===== src/rtl/encoder_interface_am.sv =====
// Registered TX block selector: forwards CGMII blocks, replaces gaps with alignment-marker
// idle blocks for latched AM requests, or with error blocks when no request explains the gap.
module encoder_interface_am #(
    parameter int LEN_TX_CTRL = 8,
    parameter int LEN_TX_DATA = 64,
    parameter int AM_TIMEOUT  = 4,
    parameter int NB_ERR_CNT  = 16
) (
    input  logic                   i_clock,
    input  logic                   i_reset,
    input  logic                   i_enable,
    input  logic                   i_valid,
    input  logic                   i_am_req,
    input  logic [LEN_TX_DATA-1:0] i_tx_data,
    input  logic [LEN_TX_CTRL-1:0] i_tx_ctrl,
    input  logic                   i_err_clr,
    output logic [LEN_TX_DATA-1:0] o_tx_data,
    output logic [LEN_TX_CTRL-1:0] o_tx_ctrl,
    output logic                   o_am_flag,
    output logic                   o_am_pending,
    output logic                   o_am_miss,
    output logic [NB_ERR_CNT-1:0]  o_err_count
);

    localparam int CW = $clog2(AM_TIMEOUT + 1);
    localparam logic [CW-1:0]          TIMEOUT_CNT = CW'(AM_TIMEOUT);
    localparam logic [LEN_TX_DATA-1:0] IDLE_BLOCK  = {LEN_TX_CTRL{8'h07}};
    localparam logic [LEN_TX_DATA-1:0] ERROR_BLOCK = {LEN_TX_CTRL{8'hFE}};
    localparam logic [LEN_TX_CTRL-1:0] CTRL_ALL    = {LEN_TX_CTRL{1'b1}};
    localparam logic [NB_ERR_CNT-1:0]  ERR_MAX     = {NB_ERR_CNT{1'b1}};

    typedef enum logic {NO_AM, AM_WAIT} state_t;

    state_t                   state_q, state_d;
    logic [CW-1:0]            wait_q, wait_d;
    logic [CW-1:0]            waited;
    logic                     am_active;
    logic                     err_inc;
    logic [LEN_TX_DATA-1:0]   data_d;
    logic [LEN_TX_CTRL-1:0]   ctrl_d;
    logic                     flag_d, miss_d;
    logic [NB_ERR_CNT-1:0]    err_d;

    assign am_active    = (state_q == AM_WAIT) || i_am_req;
    assign waited       = wait_q + CW'(1);
    assign o_am_pending = (state_q == AM_WAIT);

    // NOTE: every signal gets a default before the decision tree so no path can infer a latch.
    always_comb begin
        state_d = state_q;
        wait_d  = wait_q;
        data_d  = i_tx_data;
        ctrl_d  = i_tx_ctrl;
        flag_d  = 1'b0;
        miss_d  = 1'b0;
        err_inc = 1'b0;
        if (am_active && !i_valid) begin
            data_d  = IDLE_BLOCK;
            ctrl_d  = CTRL_ALL;
            flag_d  = 1'b1;
            state_d = NO_AM;
            wait_d  = '0;
        end else if (am_active) begin
            // A new request arriving during a pending wait never restarts the counter.
            if (waited >= TIMEOUT_CNT) begin
                miss_d  = 1'b1;
                state_d = NO_AM;
                wait_d  = '0;
            end else begin
                state_d = AM_WAIT;
                wait_d  = waited;
            end
        end else if (!i_valid) begin
            data_d  = ERROR_BLOCK;
            ctrl_d  = CTRL_ALL;
            err_inc = 1'b1;
        end
    end

    // A clear coinciding with a gap keeps that gap's event.
    always_comb begin
        err_d = o_err_count;
        if (i_err_clr)
            err_d = err_inc ? NB_ERR_CNT'(1) : '0;
        else if (err_inc && o_err_count != ERR_MAX)
            err_d = o_err_count + NB_ERR_CNT'(1);
    end

    // NOTE: state is updated with non-blocking assignments so every register samples pre-edge values.
    always_ff @(posedge i_clock) begin
        if (i_reset) begin
            state_q     <= NO_AM;
            wait_q      <= '0;
            o_tx_data   <= IDLE_BLOCK;
            o_tx_ctrl   <= CTRL_ALL;
            o_am_flag   <= 1'b0;
            o_am_miss   <= 1'b0;
            o_err_count <= '0;
        end else if (i_enable) begin
            state_q     <= state_d;
            wait_q      <= wait_d;
            o_tx_data   <= data_d;
            o_tx_ctrl   <= ctrl_d;
            o_am_flag   <= flag_d;
            o_am_miss   <= miss_d;
            o_err_count <= err_d;
        end
    end

endmodule

===== config.mk =====
export PLATFORM = asap7
export DESIGN_NAME = encoder_interface_am
export DESIGN_NICKNAME = d
export VERILOG_FILES = /design/src/rtl/encoder_interface_am.sv
export SDC_FILE = /design/constraint.sdc
export NUM_CORES = 1
export LEC_CHECK = 0
export BUFFER_PORTS_ARGS = -buffer_cell BUFx3_ASAP7_75t_R
export CAP_MARGIN = 20
export CORE_MARGIN = 1
export CORE_UTILIZATION = 45
export CORNER = TC
export DETAILED_ROUTE_END_ITERATION = 10
export MAX_ROUTING_LAYER = M5
export PLACE_DENSITY = 0.8
export SYNTH_ARGS = -nofsm -noshare
export SYNTH_HDL_FRONTEND = slang
export SYNTH_SLANG_ARGS = --single-unit

===== constraint.sdc =====
# times in ps, capacitances in fF
create_clock -name i_clock -period 790 [get_ports i_clock]
set_clock_uncertainty 20 [all_clocks]
set_input_delay 39.5 -clock i_clock [delete_from_list [all_inputs] [get_ports i_clock]]
set_output_delay 39.5 -clock i_clock [all_outputs]
set_load 5 [all_outputs]

===== asap7_excerpts/config.mk =====
# Some lines of asap7/config.mk
# A value set with ?= is a default, which the design's own settings replace.
export DONT_USE_CELLS          = *x1p*_ASAP7* *xp*_ASAP7*
export DONT_USE_CELLS          += SDF* ICG*
export PLACE_DENSITY ?= 0.60
export MIN_ROUTING_LAYER       ?= M2
export MIN_CLK_ROUTING_LAYER   ?= M4
export MAX_ROUTING_LAYER       ?= M7

===== asap7_excerpts/tech.lef =====
# Some lines of asap7/lef/asap7_tech_1x_201209.lef
LAYER M1
  TYPE ROUTING ;
  DIRECTION VERTICAL ;
  PITCH 0.036 ;
  WIDTH 0.018 ;
END M1
LAYER M2
  TYPE ROUTING ;
  DIRECTION HORIZONTAL ;
  WIDTH 0.018 ;
  PITCH 0.045 0.036 ;
END M2
LAYER M3
  TYPE ROUTING ;
  DIRECTION VERTICAL ;
  PITCH 0.036 ;
  WIDTH 0.018 ;
END M3
LAYER M4
  TYPE ROUTING ;
  DIRECTION HORIZONTAL ;
  PITCH 0.048 ;
  WIDTH 0.024 ;
END M4
LAYER M5
  TYPE ROUTING ;
  DIRECTION VERTICAL ;
  PITCH 0.048 ;
  WIDTH 0.024 ;
END M5
LAYER M6
  TYPE ROUTING ;
  DIRECTION HORIZONTAL ;
  PITCH 0.064 ;
  WIDTH 0.032 ;
END M6
LAYER M7
  TYPE ROUTING ;
  DIRECTION VERTICAL ;
  PITCH 0.064 ;
  WIDTH 0.032 ;
  TYPE ROUTING ;
  DIRECTION VERTICAL ;
END M7
# Some lines of asap7/lef/asap7sc7p5t_28_R_1x_220121a.lef
SITE asap7sc7p5t
  CLASS CORE ;
  SIZE 0.054 BY 0.270 ;
END asap7sc7p5t

===== asap7_excerpts/setRC.tcl =====
# Some lines of asap7/setRC.tcl
# kohm/um and fF/um, for estimates until the routed wires are extracted.
set_layer_rc -layer M2 -resistance 4.62311E-02 -capacitance 1.84542E-01
set_layer_rc -layer M3 -resistance 3.63251E-02 -capacitance 1.53955E-01
set_layer_rc -layer M4 -resistance 2.03083E-02 -capacitance 1.89434E-01
set_layer_rc -layer M5 -resistance 1.93005E-02 -capacitance 1.71593E-01
set_layer_rc -layer M6 -resistance 1.18619E-02 -capacitance 1.76146E-01
set_layer_rc -layer M7 -resistance 1.25311E-02 -capacitance 1.47030E-01
set_wire_rc -signal -resistance 3.23151E-02 -capacitance 1.73323E-01
set_wire_rc -clock -resistance 5.13971E-02 -capacitance 1.44549E-01

===== asap7_excerpts/cells.lib =====
/* An excerpt, not the whole library; the values are those that the flow read. It holds, for a
   selection of cell families, the type with the most total area after synthesis of the first run.
   It also covers part of the worst setup path after synthesis of the first run. Delay tables are
   given for some arcs of that path. Further tables are examples, with their first few index points
   only. All files have the units and conditions of the first. Everything else is left out. */
/* asap7/lib/NLDM/asap7sc7p5t_AO_RVT_TT_nldm_211120.lib.gz */
library (asap7sc7p5t_AO_RVT_TT_nldm_211120) {
  delay_model : table_lookup;
  capacitive_load_unit (1,ff);
  leakage_power_unit : "1pW";
  time_unit : "1ps";
  voltage_unit : "1V";
  nom_temperature : 25;
  nom_voltage : 0.7;
  operating_conditions (PVT_0P7V_25C) {
    process : 1;
    temperature : 25;
    voltage : 0.7;
  }
  power_lut_template (power_template_7x7_x1) {
    variable_1 : input_transition_time;
    variable_2 : total_output_net_capacitance;
  }
  cell (AOI221x1_ASAP7_75t_R) {
    area : 0.20412;
    leakage_power () {
      value : 109.734;
    }
    pin (Y) {
      direction : output;
      function : "(!A1 * !B1 * !C) + (!A1 * !B2 * !C) + (!A2 * !B1 * !C) + (!A2 * !B2 * !C)";
      max_capacitance : 46.08;
      internal_power () {
        related_pin : "C";
        when : "(!A1 * !A2 * !B1 * !B2)";
        rise_power (power_template_7x7_x1) {
          index_1 ("5, 10, 20");
          index_2 ("0.72, 1.44, 2.88");
          values ( \
            "0.208622, 0.211738, 0.212668", \
            "0.204105, 0.205653, 0.20675", \
            "0.200586, 0.202993, 0.206122" \
          );
        }
      }
    }
    pin (A1) {
      direction : input;
      capacitance : 0.882277;
    }
    pin (A2) {
      direction : input;
      capacitance : 0.835462;
    }
    pin (B1) {
      direction : input;
      capacitance : 0.88196;
    }
    pin (B2) {
      direction : input;
      capacitance : 0.841105;
    }
    pin (C) {
      direction : input;
      capacitance : 0.869254;
    }
  }
}
/* asap7/lib/NLDM/asap7sc7p5t_INVBUF_RVT_TT_nldm_220122.lib.gz */
library (asap7sc7p5t_INVBUF_RVT_TT_nldm_211120) {
  lu_table_template (delay_template_7x7_x1) {
    variable_1 : input_net_transition;
    variable_2 : total_output_net_capacitance;
  }
  cell (BUFx2_ASAP7_75t_R) {
    area : 0.0729;
    leakage_power () {
      value : 136.426;
    }
    pin (Y) {
      direction : output;
      function : "A";
      max_capacitance : 92.16;
    }
    pin (A) {
      direction : input;
      capacitance : 0.534279;
    }
  }
  cell (BUFx6f_ASAP7_75t_R) {
    area : 0.1458;
    pin (Y) {
      direction : output;
      function : "A";
      max_capacitance : 184.32;
      timing () {
        related_pin : "A";
        timing_sense : positive_unate;
        timing_type : combinational;
        cell_fall (delay_template_7x7_x1) {
          index_1 ("5, 10, 20, 40, 80, 160, 320");
          index_2 ("2.88, 5.76, 11.52, 23.04, 46.08, 92.16, 184.32");
          values ( \
            "15.8558, 18.1043, 21.8641, 28.5753, 41.4033, 66.7055, 117.228", \
            "17.6858, 19.9362, 23.7036, 30.4251, 43.2495, 68.5685, 119.083", \
            "21.2604, 23.4789, 27.2467, 33.9522, 46.7578, 72.028, 122.543", \
            "27.2737, 29.6023, 33.501, 40.2615, 53.0502, 78.4474, 128.971", \
            "35.5785, 38.1133, 42.1747, 49.1103, 61.9839, 87.2891, 137.748", \
            "46.8189, 49.6562, 54.0969, 61.3466, 74.2953, 99.6163, 150.213", \
            "62.2754, 65.5446, 70.569, 78.3292, 91.6669, 116.761, 167" \
          );
        }
      }
    }
    pin (A) {
      direction : input;
      capacitance : 1.20287;
    }
  }
  cell (INVx1_ASAP7_75t_R) {
    area : 0.04374;
    leakage_power () {
      value : 51.1588;
    }
    pin (Y) {
      direction : output;
      function : "!A";
      max_capacitance : 46.08;
    }
    pin (A) {
      direction : input;
      capacitance : 0.619928;
    }
  }
}
/* asap7/lib/NLDM/asap7sc7p5t_OA_RVT_TT_nldm_211120.lib.gz */
library (asap7sc7p5t_OA_RVT_TT_nldm_211120) {
  cell (OAI22x1_ASAP7_75t_R) {
    area : 0.1458;
    leakage_power () {
      value : 175.944;
    }
    pin (Y) {
      direction : output;
      function : "(!A1 * !A2) + (!B1 * !B2)";
      max_capacitance : 46.08;
    }
    pin (A1) {
      direction : input;
      capacitance : 1.07027;
    }
    pin (A2) {
      direction : input;
      capacitance : 1.2082;
    }
    pin (B1) {
      direction : input;
      capacitance : 0.978748;
    }
    pin (B2) {
      direction : input;
      capacitance : 1.12179;
    }
  }
}
/* asap7/lib/NLDM/asap7sc7p5t_SEQ_RVT_TT_nldm_220123.lib */
library (asap7sc7p5t_SEQ_RVT_TT_nldm_220123) {
  lu_table_template (delay_template_7x7) {
    variable_1 : input_net_transition;
    variable_2 : total_output_net_capacitance;
  }
  power_lut_template (passive_power_template_7x1) {
    variable_1 : input_transition_time;
  }
  cell (DFFHQNx1_ASAP7_75t_R) {
    area : 0.2916;
    leakage_power () {
      value : 229.737;
    }
    pin (QN) {
      direction : output;
      function : "IQN";
      max_capacitance : 46.08;
      timing () {
        related_pin : "CLK";
        timing_sense : non_unate;
        timing_type : rising_edge;
        cell_fall (delay_template_7x7) {
          index_1 ("5, 10, 20, 40, 80, 160, 320");
          index_2 ("0.72, 1.44, 2.88, 5.76, 11.52, 23.04, 46.08");
          values ( \
            "45.3965, 50.6291, 58.9449, 71.3712, 92.0028, 130.155, 205.035", \
            "47.1353, 52.3665, 60.6831, 73.1098, 93.7363, 131.906, 206.78", \
            "50.4067, 55.6394, 63.9543, 76.3841, 97.0178, 135.181, 210.049", \
            "56.0443, 61.2689, 69.5821, 82.014, 102.663, 140.816, 215.688", \
            "63.7522, 69.0054, 77.3232, 89.7627, 110.403, 148.556, 223.446", \
            "74.2208, 79.4393, 87.7537, 100.194, 120.85, 159.017, 233.905", \
            "88.24, 93.4425, 101.744, 114.199, 134.848, 173.039, 247.907" \
          );
        }
      }
    }
    pin (CLK) {
      direction : input;
      capacitance : 0.474736;
      internal_power () {
        when : "(!D * !QN)";
        fall_power (passive_power_template_7x1) {
          index_1 ("5, 10");
          values ( \
            "0.573837, 0.570405" \
          );
        }
      }
    }
    pin (D) {
      direction : input;
      capacitance : 0.558822;
    }
    ff (IQN,IQNN) {
      clocked_on : "CLK";
      next_state : "!D";
    }
  }
}
/* asap7/lib/NLDM/asap7sc7p5t_SIMPLE_RVT_TT_nldm_211120.lib.gz */
library (asap7sc7p5t_SIMPLE_RVT_TT_nldm_211120) {
  lu_table_template (delay_template_7x7_x1) {
    variable_1 : input_net_transition;
    variable_2 : total_output_net_capacitance;
  }
  cell (NAND3x1_ASAP7_75t_R) {
    area : 0.16038;
    pin (Y) {
      direction : output;
      function : "(!A) + (!B) + (!C)";
      max_capacitance : 46.08;
      timing () {
        related_pin : "C";
        timing_sense : negative_unate;
        timing_type : combinational;
        cell_rise (delay_template_7x7_x1) {
          index_1 ("5, 10, 20, 40, 80, 160, 320");
          index_2 ("0.72, 1.44, 2.88, 5.76, 11.52, 23.04, 46.08");
          values ( \
            "14.3308, 17.3499, 23.2327, 34.827, 57.7719, 103.452, 194.66", \
            "15.9856, 19.0814, 24.9986, 36.5961, 59.5413, 105.156, 196.358", \
            "19.6811, 22.6392, 28.6298, 40.2917, 63.1723, 108.762, 199.952", \
            "26.6235, 30.1082, 36.1532, 47.869, 70.7125, 116.105, 207.285", \
            "36.7988, 41.532, 49.5741, 63.0494, 86.2338, 131.619, 222.094", \
            "51.4997, 57.6009, 69.02, 86.9376, 115.85, 161.586, 252.405", \
            "73.8388, 82.1923, 96.8506, 121.216, 160.537, 220.187, 313.753" \
          );
        }
      }
    }
    pin (A) {
      direction : input;
      capacitance : 1.29358;
    }
    pin (B) {
      direction : input;
      capacitance : 1.26033;
    }
    pin (C) {
      direction : input;
      capacitance : 1.208;
    }
  }
}

### Word level (Yosys, flattened, before mapping)

Cells that the tools add are included.

* add/subtract/negate cells: 2
* order comparisons: 1
* equality and inequality tests: 1
* mux-type cells: 22
* reductions and logical operators: 8

Operator list (number)
* two-way mux 64 bit: 3
* two-way mux 16 bit: 2
* two-way mux 8 bit: 3
* adder 16 x 1 -> 16 bit, second input constant: 1
* inequality test 16 bit, second input constant: 1
* two-way mux 1 bit: 11
* two-way mux 3 bit: 3
* AND reduction 2 bit: 2
* nonzero test 2 bit: 2
* adder 3 x 1 -> 3 bit, second input constant: 1
* greater-or-equal comparator 3 bit, second input constant: 1
* logical AND 1 bit: 2
* logical NOT 1 bit: 1
* logical OR 1 bit: 1

* word-level logic and storage cells: 41
* flip-flop bits (word level): 94
* output and inout bits: 91
* input port bits: 78

### Logic depth before layout (Yosys ltp)

Gate-level depths: netlist of the first run.

* word-level depth: 6
* depth in mapped cells: 7
* depth with buffers taken out: 5

### Worst setup path before layout of the first run

No wires, ideal clock.

* path kind: register to register
* from: register o_err_count[9]
* to: register o_err_count[2]
* buffers on the path: 1
* arrival time: 269.7 ps
* path slack: 480.1 ps
* stages on the path, launching flop included: 7
* period minus slack after synthesis: 309.9 ps
* required time: 749.8 ps
* library setup time: 20.2 ps
* path through: DFFHQNx1 > OR3x2 > OR4x1 > OA211x2 > BUFx6f > NAND3x1 > AND3x2

* cells in the longest elaborated chain, start to end: 4

RTL lines
* from (decl): line 22 `output logic [NB_ERR_CNT-1:0] o_err_count`
* from (signal assigned): line 106 `o_err_count <= err_d;`
* inequality test 16 bit: line 85 `else if (err_inc && o_err_count != ERR_MAX)`
* logical AND 1 bit: line 85
* nonzero test 2 bit (no line)
* AND reduction 2 bit (no line)

Every way passes these cells.
A chain may end at the register's enable or synchronous reset.

### Cells and area after synthesis of the first run, for the excerpt's cell types

Instances and area
* DFFHQNx1: number 93, total area 27.119 um2
* AOI221x1: number 40, total area 8.165 um2
* INVx1: number 98, total area 4.287 um2
* OAI22x1: number 25, total area 3.645 um2
* BUFx2: number 39, total area 2.843 um2
* BUFx6f: number 3, total area 0.437 um2
* NAND3x1: number 1, total area 0.160 um2
* other types (26): number 169, total area 18.298 um2
* all cells: number 468, total area 64.954 um2

### Slew, load and delay along the worst setup path after synthesis of the first run

No wires, ideal clock.

* path kind: register to register
* launch clock arrival: 0.0 ps

Arc by arc
* DFFHQNx1: timing arc CLK to QN, edges rise to fall, slew at the input 0.0 ps, fanout 6, load capacitance 4.80 fF, cell delay 65.5 ps, arrival at the output 65.5 ps
* OR3x2: timing arc B to Y, edges fall to fall, slew at the input 47.1 ps, fanout 5, load capacitance 4.40 fF, cell delay 51.8 ps, arrival at the output 117.3 ps
* OR4x1: timing arc A to Y, edges fall to fall, slew at the input 25.0 ps, fanout 3, load capacitance 2.03 fF, cell delay 43.1 ps, arrival at the output 160.4 ps
* OA211x2: timing arc A1 to Y, edges fall to fall, slew at the input 23.2 ps, fanout 1, load capacitance 1.20 fF, cell delay 35.4 ps, arrival at the output 195.8 ps
* BUFx6f: timing arc A to Y, edges fall to fall, slew at the input 14.8 ps, fanout 10, load capacitance 8.01 fF, cell delay 23.1 ps, arrival at the output 218.9 ps
* NAND3x1: timing arc C to Y, edges fall to rise, slew at the input 13.8 ps, fanout 2, load capacitance 1.44 fF, cell delay 20.4 ps, arrival at the output 239.3 ps
* AND3x2: timing arc B to Y, edges rise to rise, slew at the input 27.3 ps, fanout 1, load capacitance 0.56 fF, cell delay 30.4 ps, arrival at the output 269.7 ps

* arrival time: 269.7 ps
* required time: 749.8 ps
* path slack: 480.1 ps

==> results of run 1 <==
[logic make-up after synthesis]
| group | Yosys count |
|---|---|
| compound gates | 159 |
| buf+inv | 142 |
| flops | 93 |
| simple gates | 72 |
| xor+xnor | 2 |
[critical path, cell delays in order]
cell,delay [ps]
BUFx3,54
INVx3,92
BUFx3,102
AOI21x1,33
AOI221x1,22
[metrics by stage]
step           setup slack [ps]   util  hold WS, ps
2_1_floorplan               480      -         28.0
3_3_place_gp                378  0.556         40.3
3_5_place_dp                379  0.556         39.7
4_1_cts                     432  0.639        0.311
5_1_grt                     417  0.640         2.63
6_report                    421  0.640         4.92
[cells in the mapped netlist]
library cell	instances
AND2x2	4
AND3x1	6
AND3x2	1
AND4x1	2
AO211x2	1
AO21x1	9
AO221x1	9
AO31x2	1
AOI211x1	1
AOI21x1	44
AOI221x1	40
BUFx2	39
BUFx3	1
BUFx6f	3
DFFHQNx1	93
INVx1	98
INVx2	1
NAND2x1	32
NAND3x1	1
NOR2x1	5
NOR3x1	3
OA211x2	6
OA21x2	14
OA31x2	1
OAI21x1	8
OAI22x1	25
OR2x2	2
OR2x4	1
OR3x1	5
OR3x2	2
OR4x1	6
OR5x1	2
XNOR2x2	2
[where the power goes]
part	internal (uW)	switching, uW
combinational	34.5	42.3
clock	42.0	45.7
sequential	146	4.24
total	223	92.2
[worst max-delay path by stage]
stage | start | endpoint | slack (ps) | depth (start not counted)
floorplan | o_err_count[9] | o_err_count[2] | 480 | 6
global placement | i_valid | o_err_count[2] | 378 | 6
detailed placement | i_valid | o_err_count[2] | 379 | 6
CTS | o_am_pending | o_tx_data[4] | 432 | 4
global route | o_am_pending | o_tx_data[5] | 417 | 4
finish | i_enable | o_tx_data[4] | 421 | 5
[metal layers]
metal  GRT usage  share of wire  vias up
M4        0.0390           0.10       87
M5        0.0390          0.048        0
M6             -              0        0
M2         0.205           0.36     2892
M7             -              0        -
M1             -              -     2153
M3         0.198           0.49      352
[state kept, by name, summed over array words and instances, names as in the netlist]
register / cells
o_am_miss: 1
o_err_count: 16
o_am_flag: 1
o_tx_data: 64
o_am_pending: 1
o_tx_ctrl: 8
wait_q: 2
[cell type report]
class | count | area share
Clock buffer | 15 | 0.0197
Clock inverter | 1 | 0.00112
Inverter | 99 | 0.0480
Multi-Input combinational cell | 233 | 0.330
Sequential cell | 93 | 0.297
Tap cell | 88 | 0.0281
Timing Repair Buffer | 310 | 0.275
[what timing repair did]
| item | 4_1_cts | 5_1_grt |
|---|---|---|
| gates resized for setup | 0 | 0 |
| hold endpoints to repair | 74 | 2 |
| hold buffers | 136 | 2 |
==> run metrics, run 1 <==
total gr overflow=0; leakage power=0.0784 uW; Synth Register Bits=93; GPL Wtd Cong=0.622; Final TNS setup=0 ps; final worst path period need=369 ps; TritonCTS clock tree=built; Die Width=14.0 um; Slew headroom=0.259; syn_nets=546; M2 Routed Length=560 um; commonest non-fill, non-tap cell in the layout=BUFx3; port bufs=168; diode count=0; M4 routed WL=163 um; clock buffer depth=2; share of cells above drive strength 1=0.483; Avg Cell Area, Syn=0.139 um2; area of the multi-input gates=30.1 um2; HP Class=input pin to register; H-Tree Depth=3; DRT Pass-1 Iters=4; Reg clk slew, reported paths=28 ps; Initial Utilization=0.456; hold depth=4; die area=196 um2; drt wl/cell=1.88 um; FF-to-FF path depth=4; Yosys cell types=33; max-cap check violation count=0; Synth area leaders=DFFHQNx1, AOI221x1, AOI21x1, INVx1, OAI22x1; M3 wire length=778 um; maximum clock frequency=2710 MHz; number of global-route vias before repair=5,323; Iter 0 DRT Violations=188; first-pass GRT wire length=2.51 mm; final antenna-violating net count=0; outcome=finished, final reports clean; DP Wirelength=1.02 mm; Adder-Cell Fraction of Synth Area=0; Vias/cell=6.54; most frequent cells in the layout=BUFx3, BUFx2, INVx1; post-route clock period utilization=0.468; top-area cell type share of the netlist area=0.418; vias=5,484; CP required=816 ps; r2r setup slk=425 ps; area growth from synthesis to layout=40.4%; max-slew violations=0; maximum vdd drop=1.17 mV; dpl cell area=79.2 um2; Reg-to-Reg Start=o_am_pending; CP arrival=396 ps; I/O Pins=169; worst skew pair latency=65 ps; post-synthesis xor/xnor area fraction=0.00494; Warnings, synthesis=1; placed cells=685; Worst Tran Pin Value=237 ps; sequential cell area=27.1 um2; Core Footprint=142 um2; Post CTS Setup Buffer Count=0; clock root buffer=BUFx4; post-synth top area cell=DFFHQNx1; Pwr Density=3450 nW/um2; Gate Count Post-Synth=468; CTS sink count=93; Seq/Total Area, Yosys=0.418; global-route usage over all layers=0.128; die height=14.0 um; final cell count without fillers=839; CP Class=input pin to register; number of cell rows=44; RSZ-0062 raised after global routing=false; filler cell count=625; CP Max Fanout=51; Final Cell Area=91.2 um2; area of the mapped netlist=65.0 um2; Hold EP=o_err_count[15]; complex-gate fraction of the synthesized area=0.354; largest family of logic cells by synthesized area=compound AO/OA/AOI/OAI gates; DRC=0; CP Launch Type=input pin; largest net degree at the start of global routing=54; endpoint class of the critical path=register; simple logic cell fraction of the synthesized area=0.105; min-delay src=i_err_clr; worst r2r dst=o_tx_data[4]; Final nets=824; clock buffer count from CTS=9; Setup Viol. Count Final=0; Final Power=315 uW; routed wire length=1.58 mm; Final Hold Vio Count=0
(Power assumes the default switching activity.)
==> run 2, diff against run 1 <==
- clock period: 790 -> 360 ps (I/O delays scaled with it)
==> run metrics, run 2 (same netlist as run 1, synthesis figures left out) <==
GPL Wtd Cong=0.607; Core Footprint=142 um2; post_cts resized=0; TritonCTS clock tree=built; CP Launch Type=register; CP Class=register to register; Slew headroom=0.395; maximum vdd drop=3.39 mV; die height=14.0 um; endpoint class of the critical path=register; first-pass GRT wire length=2.61 mm; Largest regs=o_tx_data (64), o_err_count (16), o_tx_ctrl (8); area of the multi-input gates=30.1 um2; M4 routed WL=196 um; commonest non-fill, non-tap cell in the layout=BUFx2; I/O Pins=169; M2 Routed Length=607 um; Iter 0 DRT Violations=104; crit-path max cell delay=69 ps; die area=196 um2; max-cap check violation count=0; Buf/Inv on CP=1; Hold-fix buffers, CTS=144; Final Hold Vio Count=0; clock buffer count from CTS=9; area growth from synthesis to layout=54.4%; Die Width=14.0 um; leakage power=0.0898 uW; drt wl/cell=1.93 um; Top reg by flops=o_tx_data; Worst Tran Pin Value=193 ps; slowest stage cell on the critical path=DFFHQNx1; global-route usage over all layers=0.132; RSZ-0062 raised after global routing=false; DP Wirelength=1.02 mm; clock buffer depth=2; CTS sink count=93; M3 wire length=946 um; number of global-route vias before repair=5,592; Setup Viol. Count Final=0; CP most frequent cell=OR4x1; diode count=0; Vias/cell=6.42; CP cell instances=OR4x1 > OR4x1 > OA211x2 > NAND3x1 > AOI211x1 > BUFx2; worst skew pair latency=65 ps; Reg clk slew, reported paths=28 ps; post-route clock period utilization=0.906; vias=6,123; max-slew violations=0; number of cell rows=44; final worst path period need=326 ps; maximum clock frequency=3070 MHz; largest net degree at the start of global routing=74; H-Tree Depth=3; sequential cell area=27.1 um2; HP Class=input pin to register; filler cell count=603; Hold Slack=1.12 ps; CP required=402 ps; CP arrival=368 ps; Post CTS Setup Buffer Count=0; DRT Pass-1 Iters=4; DRC=0; cell family with most CP delay=simple AND/OR/NAND/NOR gates; routed wire length=1.84 mm; final antenna-violating net count=0; Initial Utilization=0.456; total gr overflow=0; most frequent cells in the layout=BUFx2, BUFx3, INVx1; share of cells above drive strength 1=0.551; port bufs=168; Final TNS setup=0 ps; outcome=finished, final reports clean; clock root buffer=BUFx4; max reg flops=64; Final nets=939; Pwr Density=7550 nW/um2; CP Max Fanout=10
run 2: cell count changes in the layout (fill, tap and decap cells not counted), sizes merged:
cell and change:
INV -1, BUF +115
run 2: final cells by class:
| cell class | count | area share |
|---|---|---|
| clock buffers | 15 | 0.0238 |
| inverters | 99 | 0.0436 |
| multi-input cells | 233 | 0.300 |
| flip-flops and latches | 93 | 0.270 |
| well taps | 88 | 0.0256 |
| repair buffers | 425 | 0.336 |
run 2: path summary, 6_finish.rpt:
check | from | to | slack, ps | cells after the start
max | o_err_count[4] | o_err_count[3] | 34 | 6
min | i_err_clr | o_err_count[15] | 1 | 5
max reg2reg | o_err_count[4] | o_err_count[3] | 34 | 6
min reg2reg | o_tx_data[20] | o_tx_data[20] | 40 | 1
run 2: power breakdown:
group          leakage, uW  switching, uW  total, uW  internal (uW)
combinational       0.0658            101        193           92.1
sequential          0.0207           9.37        330            321
clock              0.00333            102        233            131
total               0.0898            213        757            544
run 2: stage by stage:
step / total power [uW] / utilization / setup WS [ps] / std cells / cell area (um2)
global placement: 484 / 0.561 / 46.7 / 692 / 80.0
detailed placement: 485 / 0.561 / 41.5 / 692 / 80.0
CTS: 732 / 0.652 / 41.4 / 851 / 92.8
finish: 757 / 0.704 / 34.0 / 953 / 100
floorplan: 435 / - / 50.1 / 468 / 65.0
global route: 774 / 0.704 / 27.2 / 953 / 100
run 2: worst reg2reg max path, stage by stage (launching register included):
cell and delay, ps:
DFFHQNx1 69, OR4x1 52, OR4x1 50, OA211x2 53
NAND3x1 33, AOI211x1 23, BUFx2 24
run 2: layer usage:
| metal | up-vias | share of wire | track usage |
|---|---|---|---|
| M1 | 2382 | - | - |
| M2 | 3243 | 0.33 | 0.202 |
| M3 | 402 | 0.51 | 0.207 |
| M4 | 96 | 0.11 | 0.0478 |
| M5 | 0 | 0.048 | 0.0380 |
| M6 | 0 | 0 | - |
| M7 | - | 0 | - |
==> run 3, diff against run 2 <==
- BUFFER_PORTS_ARGS: -buffer_cell BUFx3_ASAP7_75t_R -> not set
- CORE_ASPECT_RATIO: not set -> 1.5
- DONT_BUFFER_PORTS: not set -> 1
- PLACE_DENSITY: 0.8 -> 0.69
==> run metrics, run 3 (same netlist as run 1, synthesis figures left out) <==
outcome=finished with violations; failing checks=negative hold slack; max-cap check violation count=0; endpoint class of the critical path=register; H-Tree Depth=3; CP arrival=362 ps; largest net degree at the start of global routing=54; area of the multi-input gates=30.1 um2; CP Launch Type=register; DRT Pass-1 Iters=4; die height=16.7 um; Slew headroom=0.200; share of cells above drive strength 1=0.446; die area=197 um2; port bufs=0; DRC=0; diode count=0; Reg clk slew, reported paths=30 ps; Sw Share=0.310; worst skew pair latency=66 ps; most frequent cells in the layout=BUFx2, INVx1, DFFHQNx1; Psw=208 uW; final antenna-violating net count=0; Worst Tran Pin Value=256 ps; routed wire length=1.57 mm; clock buffer count from CTS=9; maximum vdd drop=2.85 mV; post-route clock period utilization=0.910; global-route usage over all layers=0.112; RSZ-0062 raised after global routing=false; clock buffer depth=2; Core Footprint=143 um2; total gr overflow=0; max reg flops=64; I/O Pins=169; CTS sink count=93; commonest non-fill, non-tap cell in the layout=BUFx2; filler cell count=659; final worst path period need=328 ps; maximum clock frequency=3050 MHz; Hold Slack=-16.9 ps; Largest regs=o_tx_data (64), o_err_count (16), o_tx_ctrl (8); Iter 0 DRT Violations=88; vias=5,260; GPL Wtd Cong=0.606; area growth from synthesis to layout=32.2%; CP required=395 ps; Final nets=773; crit path setup slack, layout=32.5 ps; number of cell rows=54; HP Class=input pin to register; CP Max Fanout=10; CP Class=register to register; Post CTS Setup Buffer Count=0; worst slack at placement=40.2 ps; Final TNS setup=0 ps; drt wl/cell=1.94 um; clock root buffer=BUFx4; clock network fraction of design power=0.286; Initial Utilization=0.456; Final Hold Vio Count=56; P_int=464 uW; sequential fraction of design power=0.491; leakage power=0.0690 uW; sequential cell area=27.1 um2; max-slew violations=0; number of global-route vias before repair=4,576; combinational share of power=0.224; first-pass GRT wire length=2.21 mm; Final Cell Area=85.9 um2; Setup Viol. Count Final=0; TritonCTS clock tree=built; dpl cell area=65.8 um2; Top reg by flops=o_tx_data; Vias/cell=6.51; Die Width=11.8 um; DP Wirelength=922 um; Pwr Density=7840 nW/um2
run 3: per-layer routing:
metal / routed length (um) / global-route usage / vias up
M1: - / - / 2051
M2: 544 / 0.174 / 2756
M3: 774 / 0.174 / 369
M4: 175 / 0.0385 / 84
M5: 73 / 0.0358 / 0
M6: 0 / - / 0
M7: 0 / - / -
run 3: area by class of cell:
class | instances | area share
multi-input combinational | 233 | 0.351
clock inverter | 3 | 0.00340
tap | 108 | 0.0367
timing repair buffer | 259 | 0.224
clock buffer | 13 | 0.0182
sequential | 93 | 0.316
inverter | 99 | 0.0509
run 3: per-stage QoR:
stage / util / std cells / hold WS (ps) / power [uW]
finish: 0.603 / 808 / -16.9 / 673
global route: 0.603 / 808 / -20.0 / 690
CTS: 0.533 / 673 / -68.8 / 640
detailed placement: 0.461 / 543 / -1.08 / 429
global placement: 0.461 / 543 / -0.590 / 428
floorplan: - / 468 / 6.50 / 435
run 3: path summary, 6_finish.rpt:
check,from,cells after the start,to,slack (ps)
worst max-delay path,o_err_count[4],6,o_err_count[14],32
worst min-delay path,i_tx_data[17],5,o_tx_data[17],-17
worst max register to register,o_err_count[4],6,o_err_count[14],32
worst min register to register,o_err_count[8],2,o_err_count[8],55
run 3: what timing repair did:
item / in CTS / in global routing
endpoints found under the hold margin: 93 / 92
resized for setup: 0 / 0
hold buffers: 114 / 135
run 3: critical path, cell delays in order (launching register included):
cell and delay, ps:
DFFHQNx1 70, OR4x1 51, OR4x1 50, OA211x2 53
AO21x1 33, AOI21x1 12, BUFx2 26
run 3: power groups by stage:
stage / sequential (uW) / clock, uW / combinational (uW)
4_1_cts: 330 / 194 / 116
2_1_floorplan: 341 / 0 / 93.7
3_5_place_dp: 342 / 0 / 86.7
5_1_grt: 331 / 202 / 157
6_report: 330 / 192 / 150
3_3_place_gp: 342 / 0 / 85.7
